File: config.mk
export PLATFORM = ihp-sg13g2
export DESIGN_NAME = onetotwo_demux_stream
export DESIGN_NICKNAME = d
export VERILOG_FILES = /design/src/rtl/onetotwo_demux_stream.sv
export SDC_FILE = /design/constraint.sdc
export NUM_CORES = 1
export LEC_CHECK = 0
export BUFFER_PORTS_ARGS = -buffer_cell sg13g2_buf_2
export CAP_MARGIN = 20
export CELL_PAD_IN_SITES_DETAIL_PLACEMENT = 1
export CELL_PAD_IN_SITES_GLOBAL_PLACEMENT = 1
export CORE_MARGIN = 20
export CORE_UTILIZATION = 40
export CTS_CLUSTER_SIZE = 8
export DETAILED_ROUTE_END_ITERATION = 10
export GPL_TIMING_DRIVEN = 0
export PLACE_DENSITY_LB_ADDON = 0.1
export SYNTH_ARGS = -nofsm -noshare
export SYNTH_HDL_FRONTEND = slang
export SYNTH_SLANG_ARGS = --single-unit
File: constraint.sdc
create_clock -name clk -period 1.4 [get_ports clk]
set_input_delay 0.07 -clock clk [delete_from_list [all_inputs] [get_ports clk]]
set_output_delay 0.07 -clock clk [all_outputs]
set_load 0.02 [all_outputs]
File: src/rtl/onetotwo_demux_stream.sv
// rtl/onetotwo_demux_stream.sv - registered 1-to-2 stream demux with packet locking (option: ONETOTWO_DEMUX_CNT_EN)
module onetotwo_demux_stream #(
  parameter int W = 8
) (
  input  logic         clk,
  input  logic         rst_n,
  input  logic [W-1:0] in_data,
  input  logic         in_sel,
  input  logic         in_last,
  input  logic         in_valid,
  output logic         in_ready,
  output logic [W-1:0] out0_data,
  output logic         out0_last,
  output logic         out0_valid,
  input  logic         out0_ready,
  output logic [W-1:0] out1_data,
  output logic         out1_last,
  output logic         out1_valid,
  input  logic         out1_ready,
  output logic         busy
`ifdef ONETOTWO_DEMUX_CNT_EN
  ,
  output logic [15:0]  cnt0,
  output logic [15:0]  cnt1
`endif
);

  typedef enum logic {
    S_IDLE   = 1'b0,
    S_LOCKED = 1'b1
  } state_t;

  state_t state;
  state_t state_next;
  logic   lock_sel;
  logic   lock_sel_next;
  logic   target;
  logic   tgt_valid;
  logic   tgt_ready;
  logic   acc;
  logic   load0;
  logic   load1;
  logic   hs0;
  logic   hs1;

  // Routing: the live select only matters on a packet's first beat; in_ready never looks at in_valid
  always_comb begin
    target    = (state == S_LOCKED) ? lock_sel : in_sel;
    tgt_valid = target ? out1_valid : out0_valid;
    tgt_ready = target ? out1_ready : out0_ready;
    in_ready  = !tgt_valid || tgt_ready;
    acc       = in_valid && in_ready;
    load0     = acc && !target;
    load1     = acc && target;
    hs0       = out0_valid && out0_ready;
    hs1       = out1_valid && out1_ready;
  end

  // Packet lock FSM: capture the select on a non-last first beat, release on the last beat
  always_comb begin
    state_next    = state;
    lock_sel_next = lock_sel;
    case (state)
      S_IDLE: begin
        if (acc && !in_last) begin
          lock_sel_next = in_sel;
          state_next    = S_LOCKED;
        end
      end
      S_LOCKED: begin
        if (acc && in_last) begin
          state_next = S_IDLE;
        end
      end
      default: begin
        state_next = S_IDLE;
      end
    endcase
  end

  // FSM state and locked destination registers
  always_ff @(posedge clk or negedge rst_n) begin
    if (!rst_n) begin
      state    <= S_IDLE;
      lock_sel <= 1'b0;
    end else begin
      state    <= state_next;
      lock_sel <= lock_sel_next;
    end
  end

  assign busy = (state == S_LOCKED);

  // Output 0 slice: a load wins over a drain so simultaneous drain+load leaves no bubble
  always_ff @(posedge clk or negedge rst_n) begin
    if (!rst_n) begin
      out0_data  <= '0;
      out0_last  <= 1'b0;
      out0_valid <= 1'b0;
    end else if (load0) begin
      out0_data  <= in_data;
      out0_last  <= in_last;
      out0_valid <= 1'b1;
    end else if (hs0) begin
      out0_valid <= 1'b0;
    end
  end

  // Output 1 slice: same behaviour as output 0
  always_ff @(posedge clk or negedge rst_n) begin
    if (!rst_n) begin
      out1_data  <= '0;
      out1_last  <= 1'b0;
      out1_valid <= 1'b0;
    end else if (load1) begin
      out1_data  <= in_data;
      out1_last  <= in_last;
      out1_valid <= 1'b1;
    end else if (hs1) begin
      out1_valid <= 1'b0;
    end
  end

`ifdef ONETOTWO_DEMUX_CNT_EN
  // Per-output beat counters, free-running with natural 16-bit wrap
  always_ff @(posedge clk or negedge rst_n) begin
    if (!rst_n) begin
      cnt0 <= 16'h0000;
      cnt1 <= 16'h0000;
    end else begin
      if (hs0) cnt0 <= cnt0 + 16'h0001;
      if (hs1) cnt1 <= cnt1 + 16'h0001;
    end
  end
`endif

endmodule
* Word level (Yosys, flattened, before mapping)
Cells that the tools add are included.
** Storage, ports and cells
- Output and inout bits :: 22
- Flip-flop bits (word level) :: 22
- Logic and storage cells :: 33
** Cells by class
- Mux-type cells :: 10
- Bitwise operators :: 1
- Reductions and logical operators :: 14
** Operator list (count)
- 1-bit 2-to-1 mux :: 9
- 1-bit logical AND :: 7
- 2-bit nonzero test :: 2
- 1-bit zero test :: 3
- 1-bit one-hot mux with 2 select lines :: 1
- 2-bit AND reduction :: 1
- 1-bit logical OR :: 1
- 1-bit inverter :: 1

* Depth between registers and ports, before layout
Gate-level depths: netlist of run 1.
- Depth after elaboration :: 8
- Mapped depth :: 5

* Worst setup path after synthesis of run 1
Ideal clock, no wire load.
- Kind :: register to register
- Start point :: register state, in the netlist busy
- End point :: register lock_sel
- Data arrival time :: 921 ps
- Cell stages (with the launch flop) :: 6
- Path slack :: 357 ps
- Clock period less this slack :: 1043 ps
- Setup time :: 122 ps
- Required time :: 1278 ps
- Buffers on the path :: 1
- Cell sequence :: dfrbpq_1 mux2_2 and3_1 buf_8 o21ai_1 mux2_1
** Between the ends
- Longest elaborated chain between the ends :: 7
- Elaborated cells between the ends (all ways) :: 9
** RTL lines
- start, declared :: line 33 : state_t state;
- start signal, assigned :: line 87 : state <= state_next;
- 1-bit 2-to-1 mux :: line 48 : target = (state == S_LOCKED) ? lock_sel : in_sel;
- 1-bit 2-to-1 mux :: line 49 : tgt_valid = target ? out1_valid : out0_valid;
- 1-bit zero test :: line 51 : in_ready = !tgt_valid || tgt_ready;
- 1-bit logical OR :: line 51
- 1-bit logical AND :: line 52 : acc = in_valid && in_ready;
- 1-bit logical AND :: line 65 : if (acc && !in_last) begin
- 2-bit AND reduction (no source line) *
- end signal, assigned :: line 88 : lock_sel <= lock_sel_next;
- end, declared :: line 35 : logic lock_sel;
Every way passes the cells marked *; elsewhere a longest branch is shown, timed or not.
A chain may end at the register's enable or synchronous reset.

* Final worst setup path of run 1
Ends and elaborated chain as after synthesis.

==> impl_metrics.json, run 1 <==
{
  "synth_warnings": 1,
  "cellLeakagePower_nw": 118,
  "cts_resized": 0,
  "die_w_um": 104,
  "post-route-period-util_pct": 91.8,
  "timing.final.hold_violations": 0,
  "synth_area_leader_cell": "dfrbpq_1",
  "drv_fanout": 0,
  "syn_inst": 59,
  "setup_tns_ps": 0,
  "slew_headroom_pct": 90.4,
  "preCtsSetupSlack_ps": 114,
  "cts_buffers": 5,
  "yosys_most_used_dff": "dfrbpq_1",
  "rsz0062_at_grt": "false",
  "endpoint_kind": "flop",
  "layout_setup_ws_ps": 114,
  "synthesis.nets": 74,
  "die_height_um": 104,
  "clk_latency_ps": 190,
  "stdcell_count": 107,
  "cts_setup_buffers": 0,
  "synthTopCellsByCount": "dfrbpq_1, mux2_1, o21ai_1",
  "vias": 585,
  "ys_seq_area_share_pct": 65.5,
  "antenna_found_initial": 0,
  "cp_max_fo": 8,
  "grt_pass1_vias": 703,
  "ios": 37,
  "ys_ff_latch": 22,
  "power_density_nw_per_um2": 1170,
  "dpl.hpwl_um": 2700,
  "cts.htree.levels": 2,
  "well_tap_count": 0,
  "startpoint_type": "flop",
  "grt_max_degree": 9,
  "rows": 16,
  "maxCapViolCount": 0,
  "period_minus_slack_ps": 1290,
  "clock.fmax_mhz": 778,
  "root_buffer": "buf_2",
  "overflow": 0,
  "post-route-util_pct": 53.5,
  "ff2ff_setup_slack_ps": 110,
  "port_buffers": 36,
  "synth_most_common_cell": "dfrbpq_1",
  "total_power_mw": 2.41,
  "synthTopCellsByArea": "dfrbpq_1, mux2_1, buf_8",
  "regArea_um2": 1080,
  "dr.pass1.iters": 4,
  "synthesis.area_um2": 1650,
  "drive_above_1_share_pct": 43.9,
  "clock_path_buffers": 2,
  "cp_data_arrival_time_ps": 1370,
  "holdBufCountCts": 0,
  "via_per_inst": 5.47,
  "tightest_slew_ps": 240,
  "ir_worst_vdd_v": 0.00974,
  "postRouteAntennaNets": 0,
  "syn_area_per_cell_um2": 27.9,
  "cts.sink_count": 22,
  "num-fill-cells": 242,
  "drt_iter0_markers": 23,
  "cts_tree": "built",
  "synth_top_area_share_pct": 65.5,
  "place_area_um2": 2010,
  "final_nets": 122,
  "cp.required_ps": 1490,
  "final-setup-viol-count": 0,
  "core_um2": 3860,
  "critical_path_class": "flop to flop",
  "initial_core_util_pct": 42.6,
  "wl_per_cell_um": 30.2,
  "skew_ps": 7.66,
  "grt_first_pass_wirelength_um": 5110,
  "syn_to_final_growth_pct": 25.5,
  "hold_slack_ps": 68.6,
  "ys_types": 15,
  "hp-class": "primary input to flop",
  "routabilityCongestion": 0.520,
  "status": "completed",
  "drc": 0,
  "place_inst": 100,
  "multiInputGateArea_um2": 515,
  "antenna_cells": 0,
  "grtUsageTotal_pct": 4.64,
  "stdcell_area_um2": 2060,
  "dieArea_um2": 10800,
  "wirelength_um": 3240,
  "clkTransAtPathRegs_ps": 70,
  "slew_violations": 0
}
[cells in the final DEF, fill, tap and decap left out]
cell type  count
nand2b_2       1
nand2_1        1
nand2b_1       1
nor2b_1        2
nor3_2         1
nor2_1         1
nand3_1        1
buf_8          2
o21ai_1        3
buf_2         41
mux2_1        19
and3_1         1
nor3_1         1
dfrbpq_1      22
buf_1          5
inv_1          3
mux2_2         2
[final timing paths]
kind / startpoint / end / cells after the start
worst max register to register: busy / lock_sel / 6
min in group asynchronous: rst_n / out0_last / 2
max in group asynchronous: rst_n / out0_data[0] / 2
worst min register to register: out1_valid / out1_valid / 2
worst max-delay path: busy / lock_sel / 6
worst min-delay path: in_sel / lock_sel / 2
[power by group]
group          switching (mW)  internal (mW)
Clock                   0.126         0.0757
Combinational           0.399          0.433
Sequential              0.107           1.27
[registers in the layout, indices dropped and copies added (netlist names)]
signal	cells
out1_valid	1
out1_data	8
out0_data	8
out1_last	1
out0_valid	1
out0_last	1
lock_sel	1
busy	1
[cell families after synthesis]
logic type,after synthesis,share of synthesized area [%]
DFF,22,65.5
muxes,21,23.4
and+or+nand+nor,10,6.28
AOI/OAI and AO/OA,3,1.65
buffers and inverters,3,3.20
[critical path, cell delays in order (launching register included)]
cell      delay (ps)
dfrbpq_1         240
mux2_2           240
and3_1           110
buf_8             80
buf_1            170
o21ai_1          150
mux2_1           180
[per-layer routing]
layer / wire, um / track usage (%) / part of all wire, % / up-vias
Metal5: 0 / 0 / 0 / -
Metal4: 3 / 0 / 0.093 / 0
Metal3: 1410 / 7.37 / 44 / 2
Metal2: 1820 / 11.8 / 56 / 263
Metal1: - / - / - / 320
[layout make-up]
class | instances | share of cell area (%)
timing repair buffer | 41 | 17.6
sequential | 22 | 52.2
buffer | 2 | 2.28
inverter | 1 | 0.264
multi-input combinational | 34 | 25.0
clock inverter | 2 | 0.527
clock buffer | 5 | 2.20
(Power assumes the default switching activity.)
==> run 2: changes to the inputs <==
--- a/config.mk
+++ b/config.mk
@@ -14,7 +14,7 @@
 export CTS_CLUSTER_SIZE = 8
 export DETAILED_ROUTE_END_ITERATION = 10
 export GPL_TIMING_DRIVEN = 0
-export PLACE_DENSITY_LB_ADDON = 0.1
+export PLACE_DENSITY = 0.85
 export SYNTH_ARGS = -nofsm -noshare
 export SYNTH_HDL_FRONTEND = slang
 export SYNTH_SLANG_ARGS = --single-unit
==> run 2 against run 1 <==
Net effect:
- cell count grew 0.93%
- maximum frequency shrank 1.1%
- critical path depth shrank 1
- clock skew shrank 3.9 ps
- sequential power is essentially flat
- sequential cell count is the same
- die area is the same
- power grew 0.68%
- cell area grew 0.35%
- routed wire length grew 4.9%
- critical endpoint is now out0_data[6]
==> impl_metrics.json, run 2 (synthesized netlist as in run 1, its figures left out) <==
{
  "antenna_cells": 0,
  "routabilityCongestion": 0.499,
  "period_minus_slack_ps": 1300,
  "drc": 0,
  "cts.htree.levels": 2,
  "grt_pass1_vias": 719,
  "rr_worst_depth": 5,
  "drv_fanout": 0,
  "via_per_inst": 5.59,
  "holdBufCountCts": 0,
  "vias": 604,
  "clock_path_buffers": 2,
  "port_buffers": 36,
  "critical_path_class": "flop to flop",
  "layout_setup_ws_ps": 99.4,
  "mostFrequentLayoutCells": "buf_2, dfrbpq_1, mux2_1",
  "cellLeakagePower_nw": 117,
  "dr_wl_metal4_um": 9,
  "timing.final.hold_violations": 0,
  "cp_data_arrival_time_ps": 1380,
  "preCtsSetupSlack_ps": 106,
  "grt_max_degree": 9,
  "cts_buffers": 5,
  "endpoint_kind": "flop",
  "post-route-util_pct": 53.7,
  "place_inst": 101,
  "slew_violations": 0,
  "ir_worst_vdd_v": 0.00480,
  "hold_slack_ps": 66.6,
  "stdcell_area_um2": 2070,
  "cp_max_fo": 8,
  "ios": 37,
  "tightest_slew_ps": 240,
  "wl_per_cell_um": 31.4,
  "cts_tree": "built",
  "stdcell_count": 108,
  "cts_setup_buffers": 0,
  "min_path_cells": 2,
  "die_w_um": 104,
  "wirelength_um": 3400,
  "layout_commonest_cell": "buf_2",
  "wl_metal3_um": 1480,
  "root_buffer": "buf_2",
  "setup_tns_ps": 0,
  "syn_to_final_growth_pct": 25.9,
  "dr.pass1.iters": 4,
  "hp-class": "primary input to flop",
  "final-setup-viol-count": 0,
  "drt_iter0_markers": 22,
  "initial_core_util_pct": 42.6,
  "reg_top3": "out0_data x8, out1_data x8",
  "rows": 16,
  "maxCapViolCount": 0,
  "drive_above_1_share_pct": 43.5,
  "overflow": 0,
  "metal2_length_um": 1910,
  "status": "completed",
  "cp.required_ps": 1480,
  "clock.fmax_mhz": 769,
  "clk_latency_ps": 200,
  "post-route-period-util_pct": 92.9,
  "clkTransAtPathRegs_ps": 70,
  "rsz0062_at_grt": "false",
  "dieArea_um2": 10800,
  "core_um2": 3860,
  "well_tap_count": 0,
  "total_power_mw": 2.42,
  "startpoint_type": "flop",
  "antenna_found_initial": 0,
  "cts_resized": 0,
  "slew_headroom_pct": 90.4,
  "final_nets": 123,
  "skew_ps": 3.79,
  "die_height_um": 104,
  "cts.sink_count": 22,
  "power_density_nw_per_um2": 1170,
  "grtUsageTotal_pct": 4.68,
  "dpl.hpwl_um": 2840,
  "grt_first_pass_wirelength_um": 5210,
  "place_area_um2": 2020,
  "postRouteAntennaNets": 0
}
[run 2: cell types whose count changed in the layout (fill, tap and decap cells not counted), sizes merged]
cell | before | now
buf | 48 | 49
[run 2: worst paths after layout]
check | slack, ps | endpoint | from
max in group asynchronous | 920 | out1_data[3] | rst_n
worst min register to register | 320 | out1_valid | out1_valid
min in group asynchronous | 180 | out1_data[4] | rst_n
worst min-delay path | 70 | out1_data[2] | in_data[2]
worst max register to register | 100 | out0_data[6] | busy
worst max-delay path | 100 | out0_data[6] | busy
[run 2: cell type report]
class / count / area (um^2)
plain buffers: 2 / 47.2
flip-flops and latches: 22 / 1080
clock inverters: 2 / 10.9
clock buffers: 5 / 45.4
repair buffers: 42 / 370
fillers: 239 / 1790
inverters: 1 / 5.44
multi-input cells: 34 / 515
[run 2: layer usage]
metal	part of all wire, %	GRT usage [%]
Metal5	0	0
Metal4	0.27	0
Metal3	44	7.20
Metal2	56	12.2
[run 2: critical path, cell delays in order, from the launching register on]
cell	delay (ps)
dfrbpq_1	230
mux2_2	240
nor3_2	160
buf_8	120
buf_1	220
mux2_1	220
[run 2: power by group]
group | total, mW | switching (mW) | internal, mW
clock | 0.206 | 0.130 | 0.0757
sequential | 1.37 | 0.107 | 1.27
combinational | 0.845 | 0.411 | 0.434
==> run 3: changes to the inputs <==
--- a/config.mk
+++ b/config.mk
@@ -5,16 +5,17 @@
 export SDC_FILE = /design/constraint.sdc
 export NUM_CORES = 1
 export LEC_CHECK = 0
+export ABC_AREA = 1
 export BUFFER_PORTS_ARGS = -buffer_cell sg13g2_buf_2
 export CAP_MARGIN = 20
 export CELL_PAD_IN_SITES_DETAIL_PLACEMENT = 1
 export CELL_PAD_IN_SITES_GLOBAL_PLACEMENT = 1
 export CORE_MARGIN = 20
-export CORE_UTILIZATION = 40
+export CORE_UTILIZATION = 38
 export CTS_CLUSTER_SIZE = 8
 export DETAILED_ROUTE_END_ITERATION = 10
 export GPL_TIMING_DRIVEN = 0
-export PLACE_DENSITY = 0.85
+export PLACE_DENSITY = 0.84
 export SYNTH_ARGS = -nofsm -noshare
 export SYNTH_HDL_FRONTEND = slang
 export SYNTH_SLANG_ARGS = --single-unit
==> run 3 against run 2 <==
Net effect:
- non-clock buffer count up 3
- sequential power is essentially flat
- synthesized area increased by 5.6%
- die area grew 6.8%
- combinational power fell by 4.0%
- synthesized cell count up 69%
- worst setup slack improved by 13 ps
- cell area up 5.3%
- first-iteration DRC count unchanged
- critical path type unchanged
==> impl_metrics.json, run 3 <==
{
  "mostFrequentLayoutCells": "buf_2, dfrbpq_1, nand2_1",
  "drv_fanout": 0,
  "muxShareOfSynthArea_pct": 0,
  "slew_headroom_pct": 90.3,
  "post-route-util_pct": 50.5,
  "grt_max_degree": 9,
  "holdBufCountCts": 0,
  "cp.required_ps": 1480,
  "ff2ff_setup_slack_ps": 110,
  "cp_data_arrival_time_ps": 1370,
  "cts_setup_buffers": 0,
  "cts.htree.levels": 2,
  "status": "completed",
  "tightest_slew_ps": 243,
  "critical_path_class": "flop to flop",
  "ys_ff_latch": 22,
  "core_um2": 4320,
  "place_inst": 144,
  "dr.pass1.iters": 3,
  "rsz0062_at_grt": "false",
  "root_buffer": "buf_2",
  "drc": 0,
  "final-setup-viol-count": 0,
  "startpoint_type": "flop",
  "syn_to_final_growth_pct": 25.5,
  "postRouteAntennaNets": 0,
  "synthTopCellsByCount": "dfrbpq_1, nand2_1, inv_1",
  "ys_types": 19,
  "cp_max_fo": 8,
  "synthesis.area_um2": 1740,
  "synth_simple_gate_area_share_pct": 21.0,
  "period_minus_slack_ps": 1290,
  "cts_buffers": 5,
  "die_w_um": 108,
  "skew_ps": 5.25,
  "syn_area_per_cell_um2": 17.4,
  "layout_commonest_cell": "buf_2",
  "reg_top3": "out0_data x8, out1_data x8",
  "setup_tns_ps": 0,
  "wirelength_um": 4000,
  "ys_seq_area_share_pct": 62.0,
  "hp-class": "primary input to flop",
  "antenna_found_initial": 0,
  "wl_metal3_um": 1910,
  "routabilityCongestion": 0.523,
  "synth_compound_area_share_pct": 9.19,
  "port_buffers": 36,
  "ir_worst_vdd_v": 0.0177,
  "dpl.hpwl_um": 3270,
  "synthTopCellsByArea": "dfrbpq_1, nand2_1, o21ai_1",
  "synthesis.nets": 115,
  "syn_inst": 100,
  "clk_latency_ps": 200,
  "dieArea_um2": 11600,
  "cts.sink_count": 22,
  "synth_xor_area_share_pct": 0,
  "grt_first_pass_wirelength_um": 6150,
  "grt_pass1_vias": 917,
  "ios": 37,
  "stdcell_count": 151,
  "yosys_most_used_dff": "dfrbpq_1",
  "maxCapViolCount": 0,
  "drive_above_1_share_pct": 37.7,
  "synth_comb_area_leader": "simple AND/OR/NAND/NOR gates",
  "antenna_cells": 0,
  "die_height_um": 108,
  "initial_core_util_pct": 40.3,
  "rows": 17,
  "cellLeakagePower_nw": 128,
  "post-route-period-util_pct": 92.0,
  "total_power_mw": 2.36,
  "endpoint_kind": "flop",
  "clock_path_buffers": 2,
  "timing.final.hold_violations": 0,
  "well_tap_count": 0,
  "clkTransAtPathRegs_ps": 70,
  "cts_tree": "built",
  "clock.fmax_mhz": 777,
  "dr_wl_metal4_um": 1,
  "top_layer": "Metal4",
  "slew_violations": 0,
  "drt_iter0_markers": 22,
  "vias": 777,
  "wl_per_cell_um": 26.5,
  "final_nets": 166,
  "cts_resized": 0,
  "synth_top_area_share_pct": 62.0,
  "power_density_nw_per_um2": 1080,
  "synth_warnings": 1,
  "synth_most_common_cell": "dfrbpq_1",
  "synth_area_leader_cell": "dfrbpq_1",
  "overflow": 0,
  "via_per_inst": 5.15,
  "metal2_length_um": 2080,
  "grtUsageTotal_pct": 5.16
}
[run 3: changes by cell type in the layout (fill, tap and decap cells not counted), sizes merged, moves of 6 or more]
cell   before  now
nand2       1   23
a21oi       0    8
nor2        1   10
o21ai       3    9
inv         3   17
mux2       21    0
[run 3: final cells by class]
type,count,area [um^2]
clock inverters,2,10.9
flip-flops and latches,22,1080
clock buffers,5,45.4
repair buffers,44,386
inverters,15,94.3
plain buffers,3,41.7
multi-input cells,60,524
fillers,323,2140
[run 3: worst max-delay path, stage by stage, from the launching register on]
cell	delay [ps]
dfrbpq_1	260
nand2_1	100
nand2_2	60
nand2_2	60
nor2_2	80
buf_2	160
buf_8	100
buf_1	220
nor2_2	80
a21oi_2	60
[run 3: logic make-up (layout without fill, tap and decap cells)]
kind of cell | after synthesis | count (layout)
simple gates | 43 | 43
flops | 22 | 22
buf+inv | 18 | 69
compound gates | 17 | 17
[run 3: path summary, 6_finish.rpt]
| check | from | end | cells after the start |
|---|---|---|---|
| worst max-delay path | busy | out0_data[0] | 9 |
| worst min-delay path | in_data[6] | out0_data[6] | 3 |
| worst max register to register | busy | out0_data[0] | 9 |
| worst min register to register | out1_data[0] | out1_data[0] | 2 |
| max in group asynchronous | rst_n | lock_sel | 3 |
| min in group asynchronous | rst_n | out1_data[4] | 2 |
[run 3: power breakdown]
| part | internal (mW) | total (mW) | switching [mW] |
|---|---|---|---|
| Combinational | 0.317 | 0.811 | 0.494 |
| Sequential | 1.24 | 1.34 | 0.105 |
| Clock | 0.0757 | 0.208 | 0.132 |
[run 3: per-layer routing]
layer / global-route usage, % / vias to the layer above
Metal5: 0 / -
Metal4: 0 / 0
Metal3: 8.94 / 2
Metal2: 12.1 / 344
Metal1: - / 431
[run 3: per-stage QoR]
step	setup slack, ps	cell area, um^2	hold WS (ps)
after floorplan	479	1740	167
after global placement	405	2060	252
after detailed placement	31.9	2120	258
after CTS	13.2	2180	40.1
after global routing	33.4	2180	32.5
final	113	2180	46.7
